<file path="src/rtl/sia_wbq_pkg.sv">
// Shared constants for the SIA Wishbone queue front end: register addresses,
// STATUS bit positions, CONFIG field offsets and interrupt source indices.
package sia_wbq_pkg;

    localparam int SIA_DW = 16;

    localparam logic [2:0] SIA_ADR_TRXDAT  = 3'd0;
    localparam logic [2:0] SIA_ADR_STATUS  = 3'd1;
    localparam logic [2:0] SIA_ADR_INTENA  = 3'd2;
    localparam logic [2:0] SIA_ADR_INTPND  = 3'd3;
    localparam logic [2:0] SIA_ADR_CONFIG  = 3'd4;
    localparam logic [2:0] SIA_ADR_BITRATL = 3'd5;
    localparam logic [2:0] SIA_ADR_BITRATH = 3'd6;
    localparam logic [2:0] SIA_ADR_WMARK   = 3'd7;

    localparam int SIA_ST_RXNE = 15;
    localparam int SIA_ST_RXF  = 14;
    localparam int SIA_ST_OVR  = 13;
    localparam int SIA_ST_TXWM = 3;
    localparam int SIA_ST_TXE  = 2;
    localparam int SIA_ST_RXWM = 1;
    localparam int SIA_ST_TXNF = 0;

    localparam int SIA_CFG_BITS   = 0;
    localparam int SIA_CFG_EEDD   = 8;
    localparam int SIA_CFG_EEDC   = 9;
    localparam int SIA_CFG_TXCMOD = 10;
    localparam int SIA_CFG_RXCPOL = 13;

    localparam int SIA_IRQ_RXWM = 0;
    localparam int SIA_IRQ_TXWM = 1;
    localparam int SIA_IRQ_OVR  = 2;
    localparam int SIA_IRQ_TXE  = 3;

endpackage

</file>
<file path="src/rtl/sia_wbq_if.sv">
// Wishbone B.4 pipelined bus bundle between the CPU master and the SIA slave.
interface sia_wbq_if;
    import sia_wbq_pkg::*;

    logic [2:0]        adr_i;
    logic              we_i;
    logic              cyc_i;
    logic              stb_i;
    logic [SIA_DW-1:0] dat_i;
    logic [1:0]        sel_i;
    logic [SIA_DW-1:0] dat_o;
    logic              ack_o;
    logic              stall_o;

    modport master (output adr_i, we_i, cyc_i, stb_i, dat_i, sel_i,
                    input  dat_o, ack_o, stall_o);
    modport slave  (input  adr_i, we_i, cyc_i, stb_i, dat_i, sel_i,
                    output dat_o, ack_o, stall_o);

endinterface

</file>
<file path="src/rtl/sia_fifo.sv">
// Word queue with level counter; a push and pop in the same cycle both
// succeed even when full or empty, leaving the level unchanged.
module sia_fifo
    import sia_wbq_pkg::*;
#(
    parameter int LOG2 = 4
) (
    input  logic              clk_i,
    input  logic              reset_i,
    input  logic              push_i,
    input  logic              pop_i,
    input  logic [SIA_DW-1:0] dat_i,
    output logic [SIA_DW-1:0] dat_o,
    output logic [LOG2:0]     level_o,
    output logic              full_o,
    output logic              empty_o
);

    localparam int DEPTH = 1 << LOG2;

    logic [SIA_DW-1:0] mem [DEPTH];
    logic [LOG2-1:0]   wptr_q, wptr_d, rptr_q, rptr_d;
    logic [LOG2:0]     level_q, level_d;
    logic              do_push, do_pop;

    assign full_o  = (level_q == (LOG2+1)'(DEPTH));
    assign empty_o = (level_q == '0);
    assign level_o = level_q;
    // Empty queue presents zero so the head never shows stale or unwritten storage.
    assign dat_o   = empty_o ? '0 : mem[rptr_q];

    assign do_push = push_i & (~full_o | pop_i);
    assign do_pop  = pop_i & (~empty_o | push_i);

    always_comb begin
        wptr_d  = wptr_q + LOG2'(do_push);
        rptr_d  = rptr_q + LOG2'(do_pop);
        level_d = level_q + (LOG2+1)'(do_push) - (LOG2+1)'(do_pop);
    end

    always_ff @(posedge clk_i or negedge reset_i) begin
        if (!reset_i) begin
            wptr_q  <= '0;
            rptr_q  <= '0;
            level_q <= '0;
        end else begin
            wptr_q  <= wptr_d;
            rptr_q  <= rptr_d;
            level_q <= level_d;
        end
    end

    always_ff @(posedge clk_i) begin
        if (do_push) mem[wptr_q] <= dat_i;
    end

endmodule

</file>
<file path="src/rtl/sia_wbq.sv">
// SIA Wishbone slave: register file, RX/TX word queues, byte-lane write
// assembly and watermark/overrun interrupt generation.
module sia_wbq
    import sia_wbq_pkg::*;
#(
    parameter int          RXQ_LOG2     = 4,
    parameter int          TXQ_LOG2     = 4,
    parameter logic [19:0] BITRAT_RESET = 20'd83332
) (
    input  logic              clk_i,
    input  logic              reset_i,
    sia_wbq_if.slave          wb,
    output logic [4:0]        bits_o,
    output logic              eedc_o,
    output logic              eedd_o,
    output logic              rxcpol_o,
    output logic [2:0]        txcmod_o,
    output logic [19:0]       bitrat_o,
    input  logic [SIA_DW-1:0] rx_dat_i,
    input  logic              rx_we_i,
    output logic [SIA_DW-1:0] tx_dat_o,
    input  logic              tx_pop_i,
    output logic              tx_not_empty_o,
    output logic              irq_o
);

    logic [4:0]  bits_q;
    logic        eedc_q, eedd_q, rxcpol_q, ovr_q, ack_q, irq_q;
    logic [2:0]  txcmod_q;
    logic [19:0] bitrat_q;
    logic [3:0]  intena_q;
    logic [7:0]  rxwm_q, txwm_q, hold_q;
    logic [SIA_DW-1:0] dat_q, rdata, status, tx_wdat, rx_head;

    logic [RXQ_LOG2:0] rx_level;
    logic [TXQ_LOG2:0] tx_level;
    logic rx_full, rx_empty, tx_full, tx_empty;
    logic accept, wr, rx_pop, tx_push, ovr_set, ovr_clr, rxwm_met, txwm_met;
    logic [3:0] src;

    // Handshake: a beat is taken when cyc & stb & ~stall; ack follows exactly
    // one cycle later. Only a TX-pushing TRXDAT write into a full, non-draining
    // queue stalls.
    assign wb.stall_o = wb.cyc_i & wb.stb_i & wb.we_i & (wb.adr_i == SIA_ADR_TRXDAT)
                      & wb.sel_i[1] & tx_full & ~tx_pop_i;
    assign accept  = wb.cyc_i & wb.stb_i & ~wb.stall_o;
    assign wr      = accept & wb.we_i;
    assign rx_pop  = accept & ~wb.we_i & (wb.adr_i == SIA_ADR_TRXDAT) & ~rx_empty;
    assign tx_push = wr & (wb.adr_i == SIA_ADR_TRXDAT) & wb.sel_i[1];
    assign tx_wdat = {wb.dat_i[15:8], wb.sel_i[0] ? wb.dat_i[7:0] : hold_q};
    assign ovr_set = rx_we_i & rx_full & ~rx_pop;
    assign ovr_clr = wr & (wb.adr_i == SIA_ADR_INTPND) & wb.sel_i[0] & wb.dat_i[SIA_IRQ_OVR];

    sia_fifo #(.LOG2(RXQ_LOG2)) u_rxq (
        .clk_i(clk_i), .reset_i(reset_i), .push_i(rx_we_i), .pop_i(rx_pop),
        .dat_i(rx_dat_i), .dat_o(rx_head), .level_o(rx_level),
        .full_o(rx_full), .empty_o(rx_empty)
    );

    sia_fifo #(.LOG2(TXQ_LOG2)) u_txq (
        .clk_i(clk_i), .reset_i(reset_i), .push_i(tx_push), .pop_i(tx_pop_i),
        .dat_i(tx_wdat), .dat_o(tx_dat_o), .level_o(tx_level),
        .full_o(tx_full), .empty_o(tx_empty)
    );

    assign rxwm_met = 16'(rx_level) >= 16'(rxwm_q);
    assign txwm_met = 16'(tx_level) <= 16'(txwm_q);
    assign src      = {tx_empty, ovr_q, txwm_met, rxwm_met};

    always_comb begin
        status = '0;
        status[SIA_ST_RXNE] = ~rx_empty;
        status[SIA_ST_RXF]  = rx_full;
        status[SIA_ST_OVR]  = ovr_q;
        status[SIA_ST_TXWM] = txwm_met;
        status[SIA_ST_TXE]  = tx_empty;
        status[SIA_ST_RXWM] = rxwm_met;
        status[SIA_ST_TXNF] = ~tx_full;
    end

    always_comb begin
        rdata = '0;
        case (wb.adr_i)
            SIA_ADR_TRXDAT:  rdata = rx_head;
            SIA_ADR_STATUS:  rdata = status;
            SIA_ADR_INTENA:  rdata = {12'd0, intena_q};
            SIA_ADR_INTPND:  rdata = {12'd0, src};
            SIA_ADR_CONFIG:  rdata = {2'b00, rxcpol_q, txcmod_q, eedc_q, eedd_q, 3'b000, bits_q};
            SIA_ADR_BITRATL: rdata = bitrat_q[15:0];
            SIA_ADR_BITRATH: rdata = {12'd0, bitrat_q[19:16]};
            default:         rdata = {txwm_q, rxwm_q};
        endcase
    end

    always_ff @(posedge clk_i or negedge reset_i) begin
        if (!reset_i) begin
            bits_q   <= 5'd10;
            eedc_q   <= 1'b1;
            eedd_q   <= 1'b1;
            txcmod_q <= 3'b100;
            rxcpol_q <= 1'b0;
            bitrat_q <= BITRAT_RESET;
            intena_q <= '0;
            rxwm_q   <= '0;
            txwm_q   <= '0;
            hold_q   <= '0;
            ovr_q    <= 1'b0;
            ack_q    <= 1'b0;
            dat_q    <= '0;
            irq_q    <= 1'b0;
        end else begin
            ack_q <= accept;
            dat_q <= (accept & ~wb.we_i) ? rdata : '0;
            irq_q <= |(intena_q & src);
            // A same-cycle overrun outranks the software clear.
            ovr_q <= ovr_set | (ovr_q & ~ovr_clr);
            if (wr) begin
                case (wb.adr_i)
                    SIA_ADR_TRXDAT:
                        if (wb.sel_i == 2'b01) hold_q <= wb.dat_i[7:0];
                    SIA_ADR_INTENA:
                        if (wb.sel_i[0]) intena_q <= wb.dat_i[3:0];
                    SIA_ADR_CONFIG: begin
                        if (wb.sel_i[0]) bits_q <= wb.dat_i[SIA_CFG_BITS +: 5];
                        if (wb.sel_i[1]) begin
                            eedd_q   <= wb.dat_i[SIA_CFG_EEDD];
                            eedc_q   <= wb.dat_i[SIA_CFG_EEDC];
                            txcmod_q <= wb.dat_i[SIA_CFG_TXCMOD +: 3];
                            rxcpol_q <= wb.dat_i[SIA_CFG_RXCPOL];
                        end
                    end
                    SIA_ADR_BITRATL: begin
                        if (wb.sel_i[0]) bitrat_q[7:0]  <= wb.dat_i[7:0];
                        if (wb.sel_i[1]) bitrat_q[15:8] <= wb.dat_i[15:8];
                    end
                    SIA_ADR_BITRATH:
                        if (wb.sel_i[0]) bitrat_q[19:16] <= wb.dat_i[3:0];
                    SIA_ADR_WMARK: begin
                        if (wb.sel_i[0]) rxwm_q <= wb.dat_i[7:0];
                        if (wb.sel_i[1]) txwm_q <= wb.dat_i[15:8];
                    end
                    default: ;
                endcase
            end
        end
    end

    assign wb.ack_o       = ack_q;
    assign wb.dat_o       = dat_q;
    assign irq_o          = irq_q;
    assign tx_not_empty_o = ~tx_empty;
    assign bits_o         = bits_q;
    assign eedc_o         = eedc_q;
    assign eedd_o         = eedd_q;
    assign rxcpol_o       = rxcpol_q;
    assign txcmod_o       = txcmod_q;
    assign bitrat_o       = bitrat_q;

endmodule

</file>
<file path="src/flat_wrapper.sv">
// flat-port wrapper written by rule: the top's interface ports become plain ports
module sia_wbq_flat import sia_wbq_pkg::*;
#(
    parameter int          RXQ_LOG2     = 4,
    parameter int          TXQ_LOG2     = 4,
    parameter logic [19:0] BITRAT_RESET = 20'd83332
)
  (clk_i, reset_i, bits_o, eedc_o, eedd_o, rxcpol_o, txcmod_o, bitrat_o, rx_dat_i, rx_we_i, tx_dat_o, tx_pop_i, tx_not_empty_o, irq_o, wb_adr_i, wb_we_i, wb_cyc_i, wb_stb_i, wb_dat_i, wb_sel_i, wb_dat_o, wb_ack_o, wb_stall_o);
  sia_wbq_if wb_i ();
  input  logic clk_i;
  input  logic reset_i;
  output logic [4:0] bits_o;
  output logic eedc_o;
  output logic eedd_o;
  output logic rxcpol_o;
  output logic [2:0] txcmod_o;
  output logic [19:0] bitrat_o;
  input  logic [SIA_DW-1:0] rx_dat_i;
  input  logic rx_we_i;
  output logic [SIA_DW-1:0] tx_dat_o;
  input  logic tx_pop_i;
  output logic tx_not_empty_o;
  output logic irq_o;
  input wire logic [$bits(wb_i.adr_i)-1:0] wb_adr_i;
  input wire logic [$bits(wb_i.we_i)-1:0] wb_we_i;
  input wire logic [$bits(wb_i.cyc_i)-1:0] wb_cyc_i;
  input wire logic [$bits(wb_i.stb_i)-1:0] wb_stb_i;
  input wire logic [$bits(wb_i.dat_i)-1:0] wb_dat_i;
  input wire logic [$bits(wb_i.sel_i)-1:0] wb_sel_i;
  output wire logic [$bits(wb_i.dat_o)-1:0] wb_dat_o;
  output wire logic [$bits(wb_i.ack_o)-1:0] wb_ack_o;
  output wire logic [$bits(wb_i.stall_o)-1:0] wb_stall_o;
  assign wb_i.adr_i = wb_adr_i;
  assign wb_i.we_i = wb_we_i;
  assign wb_i.cyc_i = wb_cyc_i;
  assign wb_i.stb_i = wb_stb_i;
  assign wb_i.dat_i = wb_dat_i;
  assign wb_i.sel_i = wb_sel_i;
  assign wb_dat_o = wb_i.dat_o;
  assign wb_ack_o = wb_i.ack_o;
  assign wb_stall_o = wb_i.stall_o;
  sia_wbq #(.RXQ_LOG2(RXQ_LOG2), .TXQ_LOG2(TXQ_LOG2), .BITRAT_RESET(BITRAT_RESET)) u_core (.clk_i(clk_i), .reset_i(reset_i), .wb(wb_i), .bits_o(bits_o), .eedc_o(eedc_o), .eedd_o(eedd_o), .rxcpol_o(rxcpol_o), .txcmod_o(txcmod_o), .bitrat_o(bitrat_o), .rx_dat_i(rx_dat_i), .rx_we_i(rx_we_i), .tx_dat_o(tx_dat_o), .tx_pop_i(tx_pop_i), .tx_not_empty_o(tx_not_empty_o), .irq_o(irq_o));
endmodule
</file>
<file path="config.mk">
export PLATFORM = ihp-sg13g2
export DESIGN_NAME = sia_wbq_flat
export DESIGN_NICKNAME = d
export VERILOG_FILES = /design/src/rtl/sia_wbq_pkg.sv /design/src/rtl/sia_wbq_if.sv /design/src/rtl/sia_fifo.sv /design/src/rtl/sia_wbq.sv /design/src/flat_wrapper.sv
export SDC_FILE = /design/constraint.sdc
export NUM_CORES = 1
export LEC_CHECK = 0
export ABC_AREA = 1
export BUFFER_PORTS_ARGS = -buffer_cell sg13g2_buf_2
export CELL_PAD_IN_SITES_DETAIL_PLACEMENT = 1
export CELL_PAD_IN_SITES_GLOBAL_PLACEMENT = 1
export CORE_MARGIN = 25
export CORE_UTILIZATION = 40
export DETAILED_ROUTE_END_ITERATION = 6
export PLACE_DENSITY = 0.77
export SYNTH_ARGS = -nofsm -noshare
export SYNTH_HDL_FRONTEND = slang
export SYNTH_SLANG_ARGS = --single-unit
</file>
<file path="constraint.sdc">
create_clock -name clk_i -period 3.3 [get_ports clk_i]
set_clock_uncertainty 0.15 [all_clocks]
set_input_delay 0.66 -clock clk_i [delete_from_list [all_inputs] [get_ports clk_i]]
set_output_delay 0.66 -clock clk_i [all_outputs]
set_load 0.02 [all_outputs]
</file>
==> run metrics, run 1 <==
Syn Std Cell Area 54200 um2; crit end category output port; Max IR drop VDD between 0.015 and 0.02 V; total negative setup slack 0 ns; # resized after CTS 0; commonest non-fill, non-tap cells in the layout 749 x o21ai_1, 659 x nand2_1, 616 x dfrbpq_1; TritonCTS Buffers 94; highest-delay cell along the critical path dfrbpq_1; first-pass GRT wire length between 150 and 200 mm; # fillers ~9000; Final Critical Period roughly 3 ns; clk sink count 616; DR WL/cell ~31 um; reg2reg path depth 10; Final ANT Viol Nets 0; hold depth 1; Vias 24600; r2r endpoint u_core.u_txq.mem[2][12]; failing checks fanout limit; Max Clock Freq ~340 MHz; ratio of cells with drive above 1 in the final layout between 7 and 8%; pwr dens ~400 nW/um2; Worst EP required 2.49 ns; status finished with violations; gpl congestion around 0.50; Startpoint Class register; core region area roughly 130000 um2; period utilization 89.3%; CTS tree built; largest net degree at the start of global routing 17; cell repeated most along the worst path buf_1; Rel. slew slack between 60% and 70%; number of buffers added on ports 110; Die Area 175000 um2; drt first pass iters 5; Avg Inst Size Synth between 15 and 20 um2; routed wire length 127 mm; ys flop type dfrbpq_1; # Taps 0; Max FO, Critical Path 8; drt drc 0; Rows 96; FF+latch count, synth roughly 620; Layout Nets between 4000 and 5000; RSZ-0062 raised after global routing false; Syn Inst Count around 3300; # diodes 0; WS Path Type reg -> out; Worst R2R Setup Slack around 1.1 ns; post-synth cell types 36; Clock Latency Late Sink 0.34 ns; WP data arrival 2.14 ns; CTS H-tree depth 4; slowest stage delay, CP about 0.28 ns; Die Wd around 420 um; vias in the first global route 25700; post-DR vias/cell between 5 and 6; initial antenna violation count 0; overall fraction of global-route tracks in use a little under a tenth; cts hold-fix bufs 0; hold_sp u_core.u_rxq.level_o[0]; starting density of the core 40.7%; placed insts 4049; clock root cell buf_16; Die Y between 400 and 500 um; reg2reg start u_core.u_txq.level_o[1]; crit path cell chain buf_1 > buf_1 > buf_1 > buf_1 > a21oi_1 > o21ai_1 > a21o_1 > nand3_1 > a21oi_1 > buf_2; Congestion Overflow GR 0; post-synthesis sequential area ratio 55.7%; max-fanout violation count 1; final setup fails 0; Reg area 30200 um2; DP HPWL 97.1 mm; 1st-iter DRT viols around 1400; final hold vios 0; most common cell after layout, fill and taps aside o21ai_1; Final Max Tran Viols 0; clk buf depth 3; Post CTS Setup Buffer Count 0; area grow syn2layout 16.2%; Boundary Pins ~110; max_cap viols 0; worst hold path type reg -> reg; worst-margin pin slew between 0.7 and 0.8 ns; synth warn 1; Multi-input gate area around 19000 um2; final std cells w/o fill slightly above 4000; Hold Path Sink u_core.u_rxq.level_o[0]; P_leak roughly 4300 nW; CTS clk-pin slew, worst paths approximately 0.02 ns
cells by family after synthesis:
family,synth area share (%)
other cells,0.0134
simple gates,14.4
compound gates,20.6
flops,55.7
buf+inv,8.58
xor+xnor,0.643
layout make-up:
cell class	instances	area share (%)
multi-input cells	2176	30.7
repair buffers	524	6.48
flip-flops and latches	616	47.9
inverters	221	2.01
clock buffers	97	6.99
tie cells	512	5.90
stage by stage:
step / power (W) / util, % / worst slack, ns / hold WS [ns] / area (um2)
final: 0.0253 / 47.3 / 0.353 / 0.133 / 63000
after global routing: 0.0264 / 47.3 / 0.0841 / 0.147 / 63000
after CTS: 0.0253 / 47.3 / 0.277 / 0.138 / 63000
after detailed placement: 0.0188 / 44.0 / 0.389 / 0.129 / 58600
after global placement: 0.0186 / 44.0 / 0.429 / 0.124 / 58600
after floorplan: 0.0169 / - / 1.14 / 0.110 / 57900
layer usage:
metal / GRT usage, % / up-vias / routed length, um
Metal5: 0 / - / 1
Metal4: 0.0520 / 2 / 2960
Metal2: 22.1 / 11500 / 65800
Metal1: - / 12700 / -
Metal3: 15.4 / 406 / 58000
flip-flops by register name (all words and copies together) (netlist names), 4 cells and up:
signal and flops:
u_core.u_txq.mem 256, u_core.u_rxq.level_o 5, u_core.u_txq.level_o 5, u_core.wb.dat_o 16, u_core.u_rxq.rptr_q 4, u_core.u_txq.rptr_q 4
u_core.txwm_q 8, u_core.u_rxq.wptr_q 4, u_core.u_txq.wptr_q 4, u_core.u_rxq.mem 256, u_core.rxwm_q 8, u_core.bits_o 5
u_core.intena_q 4, u_core.bitrat_o 20, u_core.hold_q 8
cells in the mapped netlist (all sizes together) (5+ instances only):
cell,instances,share of area [%]
buf,321,6.3
a221oi,46,1.2
nand2b,45,0.76
nand4,6,0.12
nor2b,5,0.090
a22oi,16,0.32
a21o,59,1.4
a21oi,305,5.1
inv,221,2.3
xor2,5,0.13
nand2,725,10
nand3,101,1.7
or3,10,0.23
o21ai,749,13
xnor2,19,0.51
nor3,29,0.54
and2,5,0.084
nor2,48,0.70
dfrbpq,616,56
where the power goes:
| group | internal [W] | total (W) | switching [W] |
|---|---|---|---|
| sequential | 0.0126 | 0.0134 | 0.000774 |
| combinational | 0.00188 | 0.00542 | 0.00353 |
| clock | 0.00427 | 0.00654 | 0.00227 |
| total | 0.0187 | 0.0253 | 0.00657 |
critical path: cells and delay by family, from the launching register on:
kind | cells | cell delay [ns]
and+or+nand+nor | 1 | 0.12
AOI/OAI and AO/OA | 4 | 0.43
DFF | 1 | 0.28
buffers and inverters | 5 | 0.98
how the worst max path moves through the flow:
stage	startpoint	endpoint	slack [ns]	depth (start not counted)
floorplan	wb_adr_i[2]	u_core.u_rxq.mem[11][0]	1.14	18
global placement	wb_we_i	u_core.u_txq.mem[3][11]	0.43	12
detailed placement	wb_we_i	u_core.u_txq.mem[14][5]	0.39	11
CTS	u_core.u_txq.rptr_q[2]	tx_dat_o[1]	0.28	10
global route	u_core.u_txq.rptr_q[2]	tx_dat_o[4]	0.08	10
finish	u_core.u_txq.rptr_q[2]	tx_dat_o[1]	0.35	10
(Power assumes the default switching activity.)
==> run 2, diff against run 1 <==
PLACE_DENSITY = 0.8   (was 0.77)
clock period = 2.49 ns   (was 3.3 ns; I/O delays follow)
==> run metrics, run 2 (synthesis results as in run 1) <==
worst hold path type reg -> reg; WS Path Type reg -> out; largest net degree at the start of global routing 17 (unchanged); number of buffers added on ports 110 (unchanged); Startpoint Class register; Metal2 wire length 69.9 mm (+6.2%); area grow syn2layout 19.0%; CTS tree built; clock root cell buf_16; Metal4 wire length 3.08 mm (+4.2%); Boundary Pins 111 (unchanged); RSZ-0062 raised after global routing true; 1st-iter DRT viols 1481 (+4.0%); P_leak 4240 nW (-1.8%); first-pass GRT wire length 194 mm (+1.4%); CTS clk-pin slew, worst paths 0.02 ns (about the same); Die Area 175000 um2 (unchanged); Worst EP required 1.84 ns (-0.65 ns); TritonCTS Buffers 95 (+1.1%); clk sink count 616 (unchanged); Hold Path Sink u_core.u_txq.mem[4][14]; Max IR drop VDD 0.00827 V (-47%); Vias 25400 (+3.1%); starting density of the core 40.7% (unchanged); worst-margin pin slew 0.609 ns (-0.177 ns); Final Max Tran Viols 0 (unchanged); gpl congestion 0.486 (-2.6%); post-DR vias/cell 6.01 (+1.3%); ratio of cells with drive above 1 in the final layout 10.8% (+2.9 points); failing checks fanout limit; DP HPWL 97.7 mm (+0.60%); Final Util 48.4% (+1.1 points); final setup fails 0 (unchanged); core region area 133000 um2 (unchanged); drt first pass iters 6 (+1); Rows 96 (unchanged); Max Clock Freq between 400 and 500 MHz; total negative setup slack 0 ns (unchanged); overall fraction of global-route tracks in use 9.35% (+0.14 points); Max FO, Critical Path 8 (unchanged); Final Power 0.0345 W (+36%); DR WL/cell 30.5 um (-0.21%); reg2reg start u_core.u_rxq.rptr_q[0]; Metal3 wire len 55.8 mm (-3.8%); Clock Latency Late Sink 0.34 ns (about the same); crit end category output port; dpl ws 0.0385 ns (-0.351 ns); CTS H-tree depth 4 (unchanged); reg2reg path depth 9 (-1); Congestion Overflow GR 0 (unchanged); commonest non-fill, non-tap cells in the layout 749 x o21ai_1, 659 x nand2_1, 614 x dfrbpq_1; Worst R2R Setup Slack 0.35 ns (-0.70 ns); pwr dens 534 nW/um2 (+33%); Rel. slew slack 75.7% (+7.1 points); hold_sp u_core.u_txq.mem[4][14]; final hold vios 0 (unchanged); drt drc 0 (unchanged); # Taps 0 (unchanged); Final ANT Viol Nets 0 (unchanged); WP data arrival 1.68 ns (-0.46 ns); vias in the first global route 26200 (+1.8%); hold depth 2 (+1); r2r endpoint u_core.wb.dat_o[5]; status finished with violations; Final Critical Period 2.33 ns; Top Metal Used Metal5; most common cell after layout, fill and taps aside o21ai_1; # diodes 0 (unchanged); clk buf depth 3 (unchanged); Die Y 418 um (unchanged); max-fanout violation count 1 (unchanged); period utilization between 90 and 100%; initial antenna violation count 0 (unchanged); max_cap viols 0 (unchanged); routed wire length 129 mm (+1.6%); Die Wd 418 um (unchanged); worst setup margin 0.160 ns (-0.193 ns); Layout Nets 4264 (+1.8%)
run 2: cell count changes in the layout (fill, tap and decap cells not counted), moves of 2 or more:
cell | before | now
buf_1 | 387 | 353
buf_16 | 97 | 99
a21oi_1 | 303 | 289
dfrbpq_2 | 0 | 2
inv_1 | 210 | 208
a21oi_2 | 2 | 16
buf_4 | 5 | 48
dfrbpq_1 | 616 | 614
buf_2 | 132 | 173
buf_8 | 0 | 24
run 2: area by class of cell:
class                   instances  area (um2)
fillers                      9143       68800
flip-flops and latches        616       30200
multi-input cells            2176       19400
repair buffers                598        5420
clock buffers                  99        4470
tie cells                     512        3720
inverters                     221        1270
run 2: where the power goes:
| group | total, W | internal [W] | switching, W |
|---|---|---|---|
| Clock | 0.00878 | 0.00574 | 0.00303 |
| Sequential | 0.0177 | 0.0167 | 0.00102 |
| Combinational | 0.00798 | 0.00305 | 0.00493 |
run 2: metal layers:
metal,vias up,track usage (%)
Metal1,12900,-
Metal2,12000,23.3
Metal3,442,14.8
Metal4,8,0.0945
Metal5,-,0
run 2: repair_timing:
item / in CTS / in global routing
pin swaps: 0 / 28
setup buffers: 0 / 7
cloned: 0 / 0
hold buffers: 0 / 0
gates resized for setup: 26 / 65
endpoints found under the setup margin: 16 / 16
run 2: per-stage QoR:
step	instance area (um2)	hold WS [ns]	cells
final	64500	0.135	4222
after global routing	64500	0.0630	4222
after global placement	59500	0.122	4116
after CTS	64100	0.0808	4215
after detailed placement	59500	0.129	4116
after floorplan	57900	0.110	3846
run 2: how the worst max path moves through the flow:
stage                      startpoint                 endpoint  slack [ns]
2_1_floorplan             wb_adr_i[2]  u_core.u_rxq.mem[11][0]        0.49
3_3_place_gp              wb_adr_i[2]  u_core.u_rxq.mem[13][0]        0.11
3_5_place_dp              wb_adr_i[2]  u_core.u_rxq.mem[13][1]        0.04
4_1_cts        u_core.u_txq.rptr_q[2]              tx_dat_o[5]        0.01
5_1_grt        u_core.u_txq.rptr_q[2]              tx_dat_o[7]       -0.02
6_report       u_core.u_txq.rptr_q[0]             tx_dat_o[13]        0.16
run 2: worst max-delay path, stage by stage (launching register included):
cell and delay [ns]:
dfrbpq_1 0.20, buf_4 0.13, buf_4 0.13, buf_4 0.13
buf_2 0.10, a21oi_1 0.05, o21ai_1 0.09, a21o_1 0.15
nand3_1 0.11, a21oi_2 0.12, buf_2 0.13
==> run 3, diff against run 2 <==
CORE_UTILIZATION = 45   (was 40)
PLACE_DENSITY = 0.87   (was 0.8)
==> run metrics, run 3 (synthesis results as in run 1) <==
WS Path Type reg -> out; Worst EP required 1.84 ns (about the same); DR WL/cell 31.8 um (+4.2%); core region area 119000 um2 (-11%); slowest stage delay, CP 0.21 ns (about the same); Vias 26200 (+3.4%); vias in the first global route 26600 (+1.5%); # fillers 8031 (-12%); Max Clock Freq 430 MHz (+0.25%); fin area 64100 um2 (-0.57%); cell repeated most along the worst path o21ai_1; largest net degree at the start of global routing 17 (unchanged); Final Critical Period 2.32 ns (-0.00575 ns); commonest non-fill, non-tap cells in the layout 749 x o21ai_1, 659 x nand2_1, 613 x dfrbpq_1; # diodes 0 (unchanged); highest-delay cell along the critical path dfrbpq_2; drt drc 0 (unchanged); Die Area 158000 um2 (-9.8%); final setup fails 0 (unchanged); post-DR vias/cell 6.25 (+4.0%); ratio of cells with drive above 1 in the final layout 10.8% (+0.019 points); DP HPWL 97.5 mm (-0.22%); P_leak 3350 nW (-21%); routed wire length 133 mm (+3.6%); most common cell after layout, fill and taps aside o21ai_1; clk sink count 616 (unchanged); status finished with violations; area grow syn2layout 18.3%; Final Power 0.0345 W (about the same); Metal3 wire len 54.3 mm (-2.7%); Die Wd 397 um (-5.0%); overall fraction of global-route tracks in use 10.7% (+1.3 points); crit-path leading delay family compound AO/OA/AOI/OAI gates; worst-margin pin slew 0.588 ns (-0.0210 ns); first-pass GRT wire length 200 mm (+3.4%); CTS tree built; Metal4 wire length 5.44 mm (+76%); CTS H-tree depth 4 (unchanged); crit path cell chain inv_4 > buf_8 > buf_1 > o21ai_1 > a21oi_1 > o21ai_1 > nand3_1 > a21oi_2 > buf_2; Rows 91 (-5.2%); Max IR drop VDD 0.0167 V (+100%); final std cells w/o fill 4196 (-0.62%); WP data arrival 1.68 ns (about the same); WHS 0.131 ns (-0.00436 ns); period utilization 93.3% (-0.23 points); initial antenna violation count 0 (unchanged); Crit path buffers/inverters 4 (-1); TritonCTS Buffers 94 (-1.1%); crit end category output port; Boundary Pins 111 (unchanged); Worst R2R Setup Slack 0.36 ns (about the same); Startpoint Class register; worst hold path type reg -> reg; Layout Nets 4239 (-0.59%); Final ANT Viol Nets 0 (unchanged); Max FO, Critical Path 7 (-1); # Taps 0 (unchanged); number of buffers added on ports 110 (unchanged); failing checks fanout limit; Final Max Tran Viols 0 (unchanged); max_cap viols 0 (unchanged); 1st-iter DRT viols 1765 (+19%); gpl congestion 0.476 (-2.0%); Rel. slew slack 76.5% (+0.84 points); Congestion Overflow GR 0 (unchanged); placed insts 4096 (-0.49%); CTS clk-pin slew, worst paths 0.02 ns (about the same); drt first pass iters 5 (-1); clk buf depth 3 (unchanged); max-fanout violation count 1 (unchanged); Metal2 wire length 73.7 mm (+5.3%); Clock Latency Late Sink 0.36 ns (+0.02 ns); final hold vios 0 (unchanged); pwr dens 538 nW/um2 (+0.63%); clock root cell buf_16; Die Y 397 um (-5.0%); Area after DPL 59300 um2 (-0.35%); starting density of the core 45.5% (+4.9 points)
-- run 3: power by group --
group / switching (W) / internal, W / total [W]
Combinational: 0.00507 / 0.00298 / 0.00805
Clock: 0.00306 / 0.00566 / 0.00872
Sequential: 0.00102 / 0.0167 / 0.0177
Total: 0.00916 / 0.0253 / 0.0345
-- run 3: worst reg2reg max path: cells and delay by family (launching register included) --
family	cells	stage delay (ns)
simple gates	9	1.11
buf+inv	3	0.34
flops	1	0.25
compound gates	1	0.12
-- run 3: timing repair --
action,CTS,global route
gates resized for setup,34,46
pin swaps,3,13
hold buffers,0,0
setup buffers,0,3
setup endpoints to repair,16,16
-- run 3: area by class of cell --
class	instances	area, um2	area share (%)
Sequential cell	616	30200	47.1
Multi-Input combinational cell	2176	19400	30.3
Timing Repair Buffer	574	5110	7.98
Clock buffer	97	4400	6.86
Tie cell	512	3720	5.80
Inverter	221	1270	1.98
-- run 3: worst paths after layout --
| path | startpoint | end | cells after the start |
|---|---|---|---|
| setup / recovery | u_core.u_txq.rptr_q[2] | tx_dat_o[10] | 9 |
| hold / removal | u_core.u_rxq.level_o[0] | u_core.u_rxq.level_o[0] | 1 |
| setup reg to reg | u_core.u_rxq.level_o[2] | u_core.u_rxq.mem[12][5] | 13 |
| hold reg to reg | u_core.u_rxq.level_o[0] | u_core.u_rxq.level_o[0] | 1 |
| max in group asynchronous | reset_i | u_core.wb.dat_o[10] | 4 |
| min in group asynchronous | reset_i | u_core.bitrat_o[17] | 1 |
-- run 3: metrics by stage --
stage	utilization [%]	setup TNS, ns	setup slack (ns)
final	53.8	0	0.166
after detailed placement	49.8	-0.340	-0.0655
after CTS	53.6	-0.00465	-0.00465
after floorplan	-	0	0.493
after global routing	53.8	-0.787	-0.0697
after global placement	49.8	0	0.0700
-- run 3: per-layer routing --
| metal | track usage, % | up-vias | part of all wire [%] |
|---|---|---|---|
| Metal5 | 0 | - | 0.010 |
| Metal1 | - | 12800 | - |
| Metal3 | 15.7 | 773 | 41 |
| Metal4 | 0.315 | 4 | 4.1 |
| Metal2 | 28.0 | 12600 | 55 |
